File: src/rtl/traffic_pkg.sv
// Shared light codes and the phase encoding for the two-approach traffic phase scheduler.
package traffic_pkg;

    localparam logic [1:0] RED    = 2'b00;
    localparam logic [1:0] YELLOW = 2'b01;
    localparam logic [1:0] GREEN  = 2'b10;
    localparam logic [1:0] OFF    = 2'b11;

    localparam logic [1:0] STOP   = 2'b00;
    localparam logic [1:0] FLASH  = 2'b01;
    localparam logic [1:0] WALK   = 2'b10;

    // NIGHT only becomes reachable when TRAFFIC_NIGHT_FLASH_EN is defined.
    typedef enum logic [2:0] {
        A_GRN  = 3'd0,
        A_YEL  = 3'd1,
        RED_AB = 3'd2,
        B_GRN  = 3'd3,
        B_YEL  = 3'd4,
        RED_BA = 3'd5,
        NIGHT  = 3'd6
    } phase_t;

endpackage

File: src/rtl/phase_timer.sv
// Cycles-in-state counter: cleared on state entry, saturating at MAX_GREEN, with terminal compares.
module phase_timer #(
    parameter int MIN_GREEN = 8,
    parameter int MAX_GREEN = 20,
    parameter int YEL_T     = 3,
    parameter int RED_T     = 2
) (
    input  logic clk,
    input  logic rst,
    input  logic clr,
    output logic min_done,
    output logic max_done,
    output logic yel_done,
    output logic red_done
);

    localparam int TW = $clog2(MAX_GREEN + 1);
    localparam logic [TW-1:0] MAX_T  = TW'(MAX_GREEN);
    localparam logic [TW-1:0] MIN_M1 = TW'(MIN_GREEN - 1);
    localparam logic [TW-1:0] MAX_M1 = TW'(MAX_GREEN - 1);
    localparam logic [TW-1:0] YEL_M1 = TW'(YEL_T - 1);
    localparam logic [TW-1:0] RED_M1 = TW'(RED_T - 1);

    logic [TW-1:0] timer;

    always_ff @(posedge clk or posedge rst) begin
        if (rst) begin
            timer <= '0;
        end else if (clr) begin
            timer <= '0;
        end else if (timer != MAX_T) begin
            timer <= timer + TW'(1);
        end
    end

    assign min_done = (timer >= MIN_M1);
    assign max_done = (timer == MAX_M1);
    assign yel_done = (timer == YEL_M1);
    assign red_done = (timer == RED_M1);

endmodule

File: src/rtl/traffic_phase_scheduler.sv
// Two-approach phase scheduler: demand latches, green/yellow/all-red FSM and lamp decode.
// Optional night flashing mode is enabled with TRAFFIC_NIGHT_FLASH_EN (adds the night input).
module traffic_phase_scheduler
    import traffic_pkg::*;
#(
    parameter int MIN_GREEN  = 8,
    parameter int MAX_GREEN  = 20,
    parameter int YEL_T      = 3,
    parameter int RED_T      = 2
`ifdef TRAFFIC_NIGHT_FLASH_EN
    ,
    parameter int FLASH_HALF = 4
`endif
) (
    input  logic       clk,
    input  logic       rst,
    input  logic       sa,
    input  logic       sb,
    input  logic       btn_a,
    input  logic       btn_b,
`ifdef TRAFFIC_NIGHT_FLASH_EN
    input  logic       night,
`endif
    output logic [1:0] a,
    output logic [1:0] b,
    output logic [1:0] pa,
    output logic [1:0] pb,
    output logic [2:0] phase
);

    phase_t state, state_next;
    logic   dem_a, dem_b;
    logic   go_a, go_b;
    logic   min_done, max_done, yel_done, red_done;
    logic   enter_a, enter_b;

    phase_timer #(
        .MIN_GREEN (MIN_GREEN),
        .MAX_GREEN (MAX_GREEN),
        .YEL_T     (YEL_T),
        .RED_T     (RED_T)
    ) u_timer (
        .clk      (clk),
        .rst      (rst),
        .clr      (state_next != state),
        .min_done (min_done),
        .max_done (max_done),
        .yel_done (yel_done),
        .red_done (red_done)
    );

    // Night mode makes a green behave as if the other side were waiting.
`ifdef TRAFFIC_NIGHT_FLASH_EN
    assign go_a = dem_a | night;
    assign go_b = dem_b | night;
`else
    assign go_a = dem_a;
    assign go_b = dem_b;
`endif

    always_ff @(posedge clk or posedge rst) begin
        if (rst) begin
            state <= RED_BA;
        end else begin
            state <= state_next;
        end
    end

    always_comb begin
        state_next = state;
        case (state)
            A_GRN:  if (go_b && (min_done || max_done)) state_next = A_YEL;
            A_YEL:  if (yel_done) state_next = RED_AB;
            RED_AB: if (red_done) begin
`ifdef TRAFFIC_NIGHT_FLASH_EN
                        state_next = night ? NIGHT : B_GRN;
`else
                        state_next = B_GRN;
`endif
                    end
            B_GRN:  if (go_a && (min_done || max_done)) state_next = B_YEL;
            B_YEL:  if (yel_done) state_next = RED_BA;
            RED_BA: if (red_done) begin
`ifdef TRAFFIC_NIGHT_FLASH_EN
                        state_next = night ? NIGHT : A_GRN;
`else
                        state_next = A_GRN;
`endif
                    end
`ifdef TRAFFIC_NIGHT_FLASH_EN
            NIGHT:  if (!night) state_next = RED_BA;
`endif
            default: state_next = RED_BA;
        endcase
    end

    // Clearing on entry to the own green wins over a set in the same cycle.
    assign enter_a = (state_next == A_GRN) && (state != A_GRN);
    assign enter_b = (state_next == B_GRN) && (state != B_GRN);

    always_ff @(posedge clk or posedge rst) begin
        if (rst) begin
            dem_a <= 1'b0;
            dem_b <= 1'b0;
        end else begin
`ifdef TRAFFIC_NIGHT_FLASH_EN
            if (enter_a || state == NIGHT) begin
`else
            if (enter_a) begin
`endif
                dem_a <= 1'b0;
            end else if ((state != A_GRN) && (state != A_YEL) && (sa || btn_b)) begin
                dem_a <= 1'b1;
            end
`ifdef TRAFFIC_NIGHT_FLASH_EN
            if (enter_b || state == NIGHT) begin
`else
            if (enter_b) begin
`endif
                dem_b <= 1'b0;
            end else if ((state != B_GRN) && (state != B_YEL) && (sb || btn_a)) begin
                dem_b <= 1'b1;
            end
        end
    end

`ifdef TRAFFIC_NIGHT_FLASH_EN
    localparam int FW = $clog2(FLASH_HALF) + 1;
    localparam logic [FW-1:0] FLASH_M1 = FW'(FLASH_HALF - 1);

    logic [FW-1:0] flash_cnt;
    logic          flash_off;

    // Flash pattern restarts in its lit half on every entry to NIGHT.
    always_ff @(posedge clk or posedge rst) begin
        if (rst) begin
            flash_cnt <= '0;
            flash_off <= 1'b0;
        end else if (state != NIGHT) begin
            flash_cnt <= '0;
            flash_off <= 1'b0;
        end else if (flash_cnt == FLASH_M1) begin
            flash_cnt <= '0;
            flash_off <= ~flash_off;
        end else begin
            flash_cnt <= flash_cnt + FW'(1);
        end
    end
`endif

    always_comb begin
        a     = RED;
        b     = RED;
        pa    = STOP;
        pb    = STOP;
        phase = state;
        case (state)
            A_GRN: begin a = GREEN;  pb = WALK;  end
            A_YEL: begin a = YELLOW; pb = FLASH; end
            B_GRN: begin b = GREEN;  pa = WALK;  end
            B_YEL: begin b = YELLOW; pa = FLASH; end
`ifdef TRAFFIC_NIGHT_FLASH_EN
            NIGHT: begin
                a = flash_off ? OFF : YELLOW;
                b = flash_off ? OFF : RED;
            end
`endif
            default: ;
        endcase
    end

endmodule
File: config.mk
export PLATFORM = asap7
export DESIGN_NAME = traffic_phase_scheduler
export DESIGN_NICKNAME = d
export VERILOG_FILES = /design/src/rtl/traffic_pkg.sv /design/src/rtl/phase_timer.sv /design/src/rtl/traffic_phase_scheduler.sv
export SDC_FILE = /design/constraint.sdc
export NUM_CORES = 1
export LEC_CHECK = 0
export ABC_AREA = 1
export ABC_CLOCK_PERIOD_IN_PS = 550
export CORE_ASPECT_RATIO = 1.1
export CORE_UTILIZATION = 45
export CORNER = TC
export DETAILED_ROUTE_END_ITERATION = 8
export DONT_BUFFER_PORTS = 1
export PLACE_DENSITY_LB_ADDON = 0.3
export SYNTH_ARGS = -nofsm -noshare
export SYNTH_HDL_FRONTEND = slang
export SYNTH_HIERARCHICAL = 1
export SYNTH_MINIMUM_KEEP_SIZE = 0
export SYNTH_SLANG_ARGS = --single-unit
File: constraint.sdc
# times in ps, capacitances in fF
create_clock -name clk -period 550 [get_ports clk]
set_clock_uncertainty 20 [all_clocks]
set_input_delay 27.5 -clock clk [delete_from_list [all_inputs] [get_ports clk]]
set_output_delay 27.5 -clock clk [all_outputs]
set_load 0.5 [all_outputs]
* After elaboration in Yosys (flattened, before gate mapping)
Cells that the tools add are included.
** Word-level totals
- Flip-flop bits (word level) :: 10
- Input bits :: 6
- Output and inout bits :: 11
- Logic and storage cells :: 52
** Cells by class
- Add/sub/neg operators :: 1
- Order comparisons :: 1
- Equal/unequal tests :: 14
- Muxes and demuxes :: 15
- Reductions and logical operators :: 17
** Operator list (count)
- $mux W3 :: 6
- $pmux W3 S6 :: 1
- $mux W5 :: 2
- $eq A3 B2 Y1 const B :: 3
- $logic_and A1 B1 Y1 :: 8
- $pmux W2 S2 :: 2
- $eq A3 B3 Y1 const B :: 2
- $logic_not A3 Y1 :: 2
- $reduce_bool A2 Y1 :: 3
- $add A5 B1 Y5 const B :: 1
- $eq A5 B1 Y1 const B :: 1
- $eq A5 B2 Y1 const B :: 1
- $eq A5 B5 Y1 const B :: 1
- $ge A5 B3 Y1 const B :: 1
- $ne A5 B5 Y1 const B :: 1
- $mux W1 :: 4
- $eq A3 B1 Y1 const B :: 1
- $logic_or A1 B1 Y1 :: 3
- $ne A3 B1 Y1 const B :: 1
- $ne A3 B2 Y1 const B :: 1
- $ne A3 B3 Y1 :: 1
- $ne A3 B3 Y1 const B :: 1
- $reduce_bool A3 Y1 :: 1

* Logic depth before layout (Yosys ltp)
Gate-level depths: netlist of run 1.
- Depth after elaboration :: 8
- Mapped depth :: 14
- Depth with buffers taken out :: 14

* By module
The synthesis of run 1 kept the hierarchy.
** By module, submodules not included
- traffic_phase_scheduler :: times used 1, cells each 70, area an instance 9.273 um^2, seq. area each 1.895 um^2
- phase_timer :: times used 1, cells each 39, area an instance 5.278 um^2, seq. area each 1.895 um^2

* Worst setup path before layout of run 1
OpenSTA, ideal clock, no wires.
- Kind :: register to register
- From :: reg u_timer.timer[0]
- To :: reg u_timer.timer[4]
- Library setup time :: 20.7 ps
- Arrival :: 309.1 ps
- Data required time :: 509.3 ps
- Setup slack :: 200.2 ps
- Cell stages (with the launch flop) :: 15
- Path buffers :: 0
- Clock period less this slack :: 349.8 ps
- Cell sequence :: DFFASRHQNx1 > INVx2 > NAND2x2 > OA21x2 > NAND2x2 > OAI21x1 > NOR2x1 > INVx1 > NAND2x1 > NOR2x1 > AOI21x1 > OAI21x1 > INVx1 > OAI21x1 > NOR2x2
** Between the ends
- Cells in the longest elaborated chain, start to end :: 7
- Elaborated cells on any way between the ends :: 20
- Those cells by class :: add/sub (1); order compare (1); eq/ne (5); mux (9); reduce/logical (4)
** Ends and longest elaborated chain
- start, declared :: line phase_timer.sv:24 : logic [TW-1:0] timer;
- start signal, assigned :: line phase_timer.sv:32 : timer <= timer + TW'(1);
- $ge A5 B3 Y1 (*) :: line phase_timer.sv:36 : assign min_done = (timer >= MIN_M1);
- net min_done :: line traffic_phase_scheduler.sv:34 : logic min_done, max_done, yel_done, red_done;
- $logic_or A1 B1 Y1 (*) :: line traffic_phase_scheduler.sv:72, traffic_phase_scheduler.sv:81
- $logic_and A1 B1 Y1 (on tied branches) :: line traffic_phase_scheduler.sv:81, traffic_phase_scheduler.sv:72
- $mux W3 (on tied branches) :: line traffic_phase_scheduler.sv:81, traffic_phase_scheduler.sv:72
- $pmux W3 S6 (*) :: line traffic_phase_scheduler.sv:71 : case (state)
- $ne A3 B3 Y1 (*) :: line traffic_phase_scheduler.sv:45 : .clr (state_next != state),
- $mux W5 / $reduce_bool A2 Y1 (equally long branches)
The timed path passes the listed nets; every way through them passes the cells marked *. The select of a mux whose other input is x is not followed.
A chain may end at the register's enable or synchronous reset.

* Final worst setup path of run 1
- From :: reg state[1], in the netlist phase[1]
- To :: reg u_timer.timer[0]
** Between the ends
- Cells in the longest elaborated chain, start to end :: 4
- Elaborated cells on any way between the ends :: 16
- Those cells by class :: eq/ne (6); mux (8); reduce/logical (2)
** Ends and longest elaborated chain
- start, declared :: line traffic_phase_scheduler.sv:31 : phase_t state, state_next;
- start signal, assigned :: line traffic_phase_scheduler.sv:65 : state <= state_next;
- $eq A3 B3 Y1 (tied with other cells) :: line traffic_phase_scheduler.sv:71
- $pmux W3 S6 :: line traffic_phase_scheduler.sv:71
- $ne A3 B3 Y1 (*) :: line traffic_phase_scheduler.sv:45
- $mux W5 / $reduce_bool A2 Y1 (equally long branches)
Every way passes the cells marked *; elsewhere a longest branch is shown, timed or not.

==> results_dict.tcl, run 1 <==
set metrics [dict create \
    cellLeakagePower_nw 11.4 \
    viasPerCell 5.33 \
    clk_pin_slew_worst_paths_ps 20 \
    synth-async-reset-ratio 1.00 \
    syn-cell-area_um2 14.6 \
    clock-sinks 10 \
    finalWirelength_um 220 \
    antenna_cells 0 \
    crit_start "phase[1]$_DFF_PP0_" \
    fmax_mhz 2630 \
    fin_util 0.517 \
    first_global_vias 844 \
    dr.pass1.iters 2 \
    hold_violations 0 \
    gp_congestion 0.462 \
    yosysUniqueCellTypes 29 \
    cts_buffers 3 \
    setup_viol 0 \
    dp_hpwl_um 188 \
    path_cells "NAND2x2, NOR2x2, NAND2x2, INVx1, NOR2x2, AOI21x1, OAI21x1, INVx1, NAND2x1, NOR2x1" \
    nNetsFinal 126 \
    slowest_delay_ps 124 \
    clockRootBuffer "BUFx2" \
    pre_cts_slack_ps 175 \
    die_x_um 7.42 \
    cp.required_ps 563 \
    critPathCaptureType "register" \
    peakVddDrop_mv 3.78 \
    clk-insertion-delay-late_ps 40 \
    maxCapViolations 0 \
    port_buffers 0 \
    max_slew_margin 0.480 \
    slew_violations 0 \
    cp.arrival_ps 394 \
    htreeDepth 1 \
    placed_cell_area_um2 14.7 \
    post_synth.cell_area_avg_um2 0.133 \
    crit_type "register to register" \
    finalSetupTns_ps 0 \
    worstSetupEndpoint "u_timer/timer[0]$_DFFE_PP0P_" \
    coreArea_um2 30.3 \
    setup_slack_ps 169 \
    die_area_um2 59.1 \
    initial_utilization 0.480 \
    pin_count 17 \
    rrSetupSlack_ps 169 \
    layout_commonest_cell "INVx1" \
    globalRouteTotalUtil 0.0507 \
    rr_startpoint "phase[1]$_DFF_PP0_" \
    status "finished, final reports clean" \
    num_rows 21 \
    cts_buffer_depth 2 \
    period_share 0.692 \
    cp_max_fo 8 \
    grt_max_degree 10 \
    fillers 171 \
    r2r_end "u_timer/timer[0]$_DFFE_PP0P_" \
    mostFrequentLayoutCells "INVx1, NOR2x1, BUFx2" \
    crit_slowest_cell "DFFASRHQNx1" \
    worstMarginPinSlew_ps 166 \
    overflow 0 \
    worstSetupStartpointType "register" \
    vias 858 \
    rsz0062_at_grt "false" \
    yosysWarnings 33 \
    post-cts-setup-buffers 0 \
    remaining_drc_errors 0 \
    fin_area_um2 15.7 \
    ant_nets 0 \
    seq_area_frac_synth 0.261 \
    fin_crit_ps 381 \
    synth_ff_type "DFFASRHQNx1" \
    layout-drive-gt1-share 0.345 \
    drt_iter0_drc 12 \
    grt_pass1_wl_um 377 \
    dieHeight_um 7.96 \
    cts_tree "built" \
    reg2reg_depth 10 \
    area_growth_syn_to_layout_pct 7.61 \
    holdCritPathClass "primary input to register" \
    p_total_mw 0.134 \
    synth-seq-cells 10 \
    power_density_nw_per_um2 8560 \
    wire_per_inst_um 1.37 \
    synth_cells 109 \
]
worst min path at each step:
| stage | from | endpoint | slack, ps | cells after the start |
|---|---|---|---|---|
| floorplan | rst | u_timer/timer[0]$_DFFE_PP0P_ | -3 | 1 |
| global placement | rst | u_timer/timer[2]$_DFFE_PP0P_ | -1 | 1 |
| detailed placement | rst | u_timer/timer[2]$_DFFE_PP0P_ | -0.6 | 1 |
| CTS | sb | dem_b$_DFFE_PP0P_ | 1 | 4 |
| global route | sb | dem_b$_DFFE_PP0P_ | 0.2 | 4 |
| finish | sb | dem_b$_DFFE_PP0P_ | 2 | 4 |
timing repair:
item | 4_1_cts | 5_1_grt
endpoints found under the hold margin | 12 | 0
hold buffers | 8 | 0
gates resized for setup | 0 | 0
per-stage QoR:
stage,cells,hold slack [ps]
final,161,1.85
after floorplan,117,-2.99
after global placement,149,-1.11
after CTS,161,1.27
after global routing,161,0.250
after detailed placement,149,-0.559
where the power goes:
part           internal [mW]  switching, mW
sequential            0.0249         0.0175
combinational         0.0285         0.0441
clock                 0.0116        0.00739
critical path: cells and delay by family (launching register included):
| kind | cells | cell delay (ps) |
|---|---|---|
| AOI/OAI and AO/OA | 2 | 45 |
| DFF | 1 | 124 |
| buffers and inverters | 2 | 42 |
| and+or+nand+nor | 6 | 138 |
per-layer routing:
layer,wire length [um],up-vias,GRT usage
M1,-,340,-
M2,72,469,0.0905
M3,125,32,0.119
M4,13,17,0.0231
M5,8,0,0.0126
M6,0,0,0
M7,0,-,0
flip-flops by register name, summed over array words and instances, names as in the netlist:
| signal | count |
|---|---|
| u_timer/timer | 5 |
| phase | 3 |
| dem_a | 1 |
| dem_b | 1 |
kinds of logic (layout without fill, tap and decap cells):
kind of cell | count (synthesis) | in the layout | synth area share
AO/OA/AOI/OAI | 16 | 16 | 0.137
buffers and inverters | 30 | 32 | 0.179
flip-flops | 10 | 10 | 0.261
XOR/XNOR | 1 | 1 | 0.0120
AND/OR/NAND/NOR | 50 | 50 | 0.405
other | 2 | 10 | 0.00601
synthesized netlist by cell type, types with 2 or more instances:
library cell	instances	area [um^2]
INVx1	14	0.612
NOR2x1	11	0.962
DFFASRHQNx1	10	3.79
NAND2x2	9	1.31
NAND2x1	7	0.612
NOR2x2	6	0.875
AOI21x1	5	0.583
BUFx2	5	0.365
OAI21x1	5	0.583
AND3x1	3	0.262
BUFx12f	3	0.787
INVx2	3	0.175
NAND3x1	3	0.481
OA21x2	3	0.306
AND3x2	2	0.204
AND4x1	2	0.204
BUFx6f	2	0.292
INVx8	2	0.292
NOR3x1	2	0.321
OR3x1	2	0.175
TIEHIx1	2	0.0875
final cells by class:
class | instances | area (um^2) | area share
repair buffers | 8 | 0.583 | 0.0372
flip-flops and latches | 10 | 3.79 | 0.242
tie cells | 10 | 0.437 | 0.0279
inverters | 20 | 1.17 | 0.0745
clock buffers | 4 | 0.394 | 0.0251
multi-input cells | 67 | 8.06 | 0.515
well taps | 42 | 1.22 | 0.0782
(Power assumes the default switching activity.)
==> run 2: changes to the inputs <==
--- a/config.mk
+++ b/config.mk
@@ -6,7 +6,7 @@
 export NUM_CORES = 1
 export LEC_CHECK = 0
 export ABC_AREA = 1
-export ABC_CLOCK_PERIOD_IN_PS = 550
+export ABC_CLOCK_PERIOD_IN_PS = 370
 export CORE_ASPECT_RATIO = 1.1
 export CORE_UTILIZATION = 45
 export CORNER = TC
==> constraint.sdc (replaced) <==
# times in ps, capacitances in fF
create_clock -name clk -period 370 [get_ports clk]
set_clock_uncertainty 20 [all_clocks]
set_input_delay 18.5 -clock clk [delete_from_list [all_inputs] [get_ports clk]]
set_output_delay 18.5 -clock clk [all_outputs]
set_load 0.5 [all_outputs]
==> run 2 against run 1 <==
  * Non-clock buffer count grew 9
  * Utilization grew 2.0 points
  * Clock-buffer cell count shrank 1
  * Fmax grew 10%
  * Critical endpoint is now u_timer/timer[4]$_DFFE_PP0P_
  * Final cell count grew 5.0%
  * Register-to-register slack lost 150 ps
  * Via count grew 0.93%
==> results_dict.tcl, run 2 (synthesis results as in run 1) <==
set metrics [dict create \
    num_rows 21 \
    setup_viol 0 \
    route.m4.wl_um 12 \
    setup_slack_ps 24.1 \
    worstSetupStartpointType "register" \
    clk_pin_slew_worst_paths_ps 18 \
    globalRouteTotalUtil 0.0507 \
    top_usage_layer "M3" \
    layout_commonest_cell "INVx1" \
    grt_pass1_wl_um 383 \
    dieHeight_um 7.96 \
    power_density_nw_per_um2 12400 \
    max_slew_margin 0.791 \
    worstMarginPinSlew_ps 67.0 \
    coreArea_um2 30.3 \
    cp_max_fo 3 \
    overflow 0 \
    crit_type "register to register" \
    dr.pass1.iters 2 \
    htreeDepth 1 \
    fin_crit_ps 346 \
    cts_resized 0 \
    fin_area_um2 16.3 \
    vias 866 \
    viasPerCell 5.12 \
    cellLeakagePower_nw 12.5 \
    period_share 0.935 \
    maxCapViolations 0 \
    rrSetupSlack_ps 24 \
    cts_buffers 3 \
    cp.arrival_ps 349 \
    mostFrequentLayoutCells "INVx1, BUFx2, NOR2x1" \
    reg2reg_depth 14 \
    wire_per_inst_um 1.30 \
    use_m2 0.0835 \
    port_buffers 0 \
    remaining_drc_errors 0 \
    clockRootBuffer "BUFx2" \
    cts_tree "built" \
    clock-sinks 10 \
    holdCritPathClass "primary input to async pin" \
    finalSetupTns_ps 0 \
    finalWirelength_um 219 \
    use_m4 0.0197 \
    cp.required_ps 373 \
    grt_util_m3 0.127 \
    rsz0062_at_grt "false" \
    peakVddDrop_mv 5.28 \
    largest_reg_flops 5 \
    pin_count 17 \
    instances_no_fill 169 \
    nNetsFinal 135 \
    fin_util 0.536 \
    grt_max_degree 10 \
    ant_nets 0 \
    critPathCaptureType "register" \
    antenna_cells 0 \
    dr_wl_m3_um 128 \
    gp_congestion 0.462 \
    pre_cts_slack_ps 23.8 \
    post-cts-setup-buffers 0 \
    placed_cell_area_um2 15.4 \
    fmax_mhz 2890 \
    die_x_um 7.42 \
    clk-insertion-delay-late_ps 39 \
    hold_violations 0 \
    first_global_vias 905 \
    initial_utilization 0.480 \
    cts_hold_buf 9 \
    largest_register "u_timer/timer" \
    status "finished, final reports clean" \
    layout-drive-gt1-share 0.386 \
    drt_iter0_drc 8 \
    die_area_um2 59.1 \
    slew_violations 0 \
    dp_cells 157 \
    wirelength_m2_um 69 \
    dp_hpwl_um 190 \
    cts_buffer_depth 2 \
    area_growth_syn_to_layout_pct 11.7 \
]
==> run 2: changes by cell type in the layout (fill, tap and decap cells not counted) <==
cell | previous run | this run
BUFx2 | 11 | 12
BUFx3 | 0 | 8
BUFx8 | 1 | 0
==> run 2: area by class of cell <==
cell class	count	area (um^2)
fill	169	14.1
multi-input combinational	67	8.06
sequential	10	3.79
timing repair buffer	17	1.36
tap	42	1.22
inverter	20	1.17
tie	10	0.437
clock buffer	3	0.219
==> run 2: critical path, stage by stage, from the launching register on <==
cell and delay (ps):
DFFASRHQNx1 78, INVx2 21, NAND2x2 13, OA21x2 28
NAND2x2 14, OAI21x1 12, NOR2x1 17, INVx1 12
NAND2x1 15, NOR2x1 17, AOI21x1 17, OAI21x1 14
INVx1 21, OAI21x1 20, NOR2x2 11
==> run 2: stage by stage <==
stage,hold slack [ps],power (mW)
after CTS,0.247,0.203
after global routing,0.162,0.210
after global placement,-9.27,0.181
after detailed placement,-8.98,0.181
after floorplan,-12.0,0.179
final,0.402,0.202
==> run 2: report_power, final <==
| group | leakage (nW) | internal (mW) | total [mW] | switching, mW |
|---|---|---|---|---|
| sequential | 1.62 | 0.0370 | 0.0436 | 0.00660 |
| clock | 0.205 | 0.00834 | 0.0181 | 0.00978 |
| combinational | 10.6 | 0.0522 | 0.140 | 0.0877 |
==> run 2: worst paths after layout <==
check | startpoint | endpoint
worst max-delay path | u_timer/timer[1]$_DFFE_PP0P_ | u_timer/timer[4]$_DFFE_PP0P_
worst min register to register | dem_b$_DFFE_PP0P_ | dem_b$_DFFE_PP0P_
worst min-delay path | rst | dem_b$_DFFE_PP0P_
min in group clk | sa | dem_a$_DFFE_PP0P_
worst max register to register | u_timer/timer[1]$_DFFE_PP0P_ | u_timer/timer[4]$_DFFE_PP0P_
max in group asynchronous | rst | phase[2]$_DFF_PP1_
==> run 2: layer usage <==
layer	share of wire	vias up
M1	-	357
M7	0	-
M5	0.041	0
M3	0.58	29
M2	0.32	462
M6	0	0
M4	0.055	18
==> run 3: changes to the inputs <==
==> constraint.sdc (replaced) <==
# times in ps, capacitances in fF
create_clock -name clk -period 370 [get_ports clk]
set_clock_uncertainty 20 [all_clocks]
set_input_delay 18.5 -clock clk [delete_from_list [all_inputs] [get_ports clk]]
set_output_delay 18.5 -clock clk [all_outputs]
set_load 5 [all_outputs]
==> run 3 against run 2 <==
  * Worst hold slack improved by 3.0 ps
  * Sequential share of layout area decreased by 0.59 points
  * Utilization increased by 1.4 points
  * Critical path depth unchanged
  * Non-clock buffer count increased by 5
  * First-iteration DRC count increased by 38%
  * Cell area increased by 2.6%
  * Clock-buffer cell count unchanged
  * Final cell count increased by 3.0%
  * Flip-flop and latch count unchanged
  * Setup slack got worse by 1.8 ps
  * Critical endpoint unchanged
  * Largest cell class unchanged
  * Largest power group unchanged
  * Highest routed layer unchanged
==> results_dict.tcl, run 3 (synthesis results as in run 1) <==
set metrics [dict create \
    worstSetupStartpointType "register" \
    power_density_nw_per_um2 13500 \
    dp_cells 161 \
    clk_pin_slew_worst_paths_ps 19 \
    die_x_um 7.42 \
    fin_crit_ps 348 \
    finalWirelength_um 217 \
    pre_cts_slack_ps 23.1 \
    grt_pass1_wl_um 389 \
    cts_tree "built" \
    clk-insertion-delay-late_ps 39 \
    maxCapViolations 0 \
    initial_utilization 0.480 \
    switching_share 0.552 \
    period_share 0.940 \
    pin_count 17 \
    cts_buffers 3 \
    port_buffers 0 \
    rsz0062_at_grt "false" \
    crit_type "register to register" \
    nNetsFinal 140 \
    clockRootBuffer "BUFx2" \
    overflow 0 \
    wirelength_m2_um 81 \
    setup_viol 0 \
    clock-sinks 10 \
    first_global_vias 913 \
    cp.arrival_ps 351 \
    route.m4.wl_um 9 \
    cts_resized 0 \
    fin_util 0.550 \
    power_frac_comb 0.707 \
    largest_register "u_timer/timer" \
    dr.pass1.iters 2 \
    num_rows 21 \
    hold_slack_ps 3.37 \
    fmax_mhz 2880 \
    finalSetupTns_ps 0 \
    htreeDepth 1 \
    viasPerCell 5.16 \
    grt_max_degree 10 \
    cp_max_fo 3 \
    cts_buffer_depth 2 \
    coreArea_um2 30.3 \
    vias 897 \
    die_area_um2 59.1 \
    drt_iter0_drc 11 \
    dp_hpwl_um 189 \
    p_clk_frac 0.082 \
    layout-drive-gt1-share 0.409 \
    setup_slack_ps 22.2 \
    hold_violations 0 \
    peakVddDrop_mv 7.50 \
    antenna_cells 0 \
    mostFrequentLayoutCells "INVx1, BUFx2, BUFx3" \
    instances_no_fill 174 \
    cellLeakagePower_nw 13.2 \
    area_growth_syn_to_layout_pct 14.6 \
    remaining_drc_errors 0 \
    p_sw_mw 0.124 \
    sequentialPowerShare 0.210 \
    critPathCaptureType "register" \
    max_slew_margin 0.738 \
    ant_nets 0 \
    dr_wl_m3_um 114 \
    cp.required_ps 373 \
    dieHeight_um 7.96 \
    p_int_mw 0.101 \
    wire_per_inst_um 1.25 \
    slew_violations 0 \
    post-cts-setup-buffers 0 \
    holdCritPathClass "primary input to register" \
    largest_reg_flops 5 \
    gp_congestion 0.458 \
    layout_commonest_cell "INVx1" \
    worstMarginPinSlew_ps 83.7 \
    cts_hold_buf 10 \
    status "finished, final reports clean" \
    globalRouteTotalUtil 0.0508 \
]
==> run 3: cell types whose count changed in the layout (fill, tap and decap cells not counted), sizes merged <==
cell	delta
BUF	+5
==> run 3: cell type report <==
| cell class | instances | area (um^2) |
|---|---|---|
| timing repair buffer | 22 | 1.78 |
| fill | 185 | 13.6 |
| tie | 10 | 0.437 |
| inverter | 20 | 1.17 |
| sequential | 10 | 3.79 |
| multi-input combinational | 67 | 8.06 |
| clock buffer | 3 | 0.219 |
| tap | 42 | 1.22 |
==> run 3: stage by stage <==
step	power, mW	cell area, um^2
after global placement	0.203	15.7
after detailed placement	0.204	15.7
after floorplan	0.199	14.9
final	0.224	16.7
after CTS	0.226	16.7
after global routing	0.234	16.7
==> run 3: power by group through the flow <==
| stage | sequential (mW) | combinational, mW | clock (mW) |
|---|---|---|---|
| after floorplan | 0.0465 | 0.153 | 0 |
| after global placement | 0.0478 | 0.155 | 0 |
| after detailed placement | 0.0480 | 0.156 | 0 |
| after CTS | 0.0473 | 0.160 | 0.0193 |
| after global routing | 0.0478 | 0.165 | 0.0204 |
| final | 0.0472 | 0.159 | 0.0185 |
==> run 3: path summary, 6_finish.rpt <==
path	startpoint	to	slack, ps	cells past startpoint
setup reg to reg	u_timer/timer[1]$_DFFE_PP0P_	u_timer/timer[4]$_DFFE_PP0P_	22	14
setup / recovery	u_timer/timer[1]$_DFFE_PP0P_	u_timer/timer[4]$_DFFE_PP0P_	22	14
hold reg to reg	dem_b$_DFFE_PP0P_	dem_b$_DFFE_PP0P_	38	1
min in group asynchronous	rst	dem_a$_DFFE_PP0P_	17	5
max in group asynchronous	rst	phase[0]$_DFF_PP1_	273	5
hold / removal	sa	dem_a$_DFFE_PP0P_	3	3
==> run 3: layer usage <==
metal / up-vias / global-route usage / share of wire
M4: 19 / 0.0129 / 0.041
M5: 0 / 0.0215 / 0.051
M7: - / 0 / 0
M1: 367 / - / -
M3: 27 / 0.109 / 0.53
M6: 0 / 0 / 0
M2: 484 / 0.103 / 0.37
==> run 3: worst max-delay path, stage by stage, from the launching register on <==
cell and delay, ps:
DFFASRHQNx1 78, INVx2 21, NAND2x2 14, OA21x2 28, NAND2x2 14, OAI21x1 13, NOR2x1 18, INVx1 12
NAND2x1 14, NOR2x1 18, AOI21x1 17, OAI21x1 13, INVx1 20, OAI21x1 19, NOR2x2 11
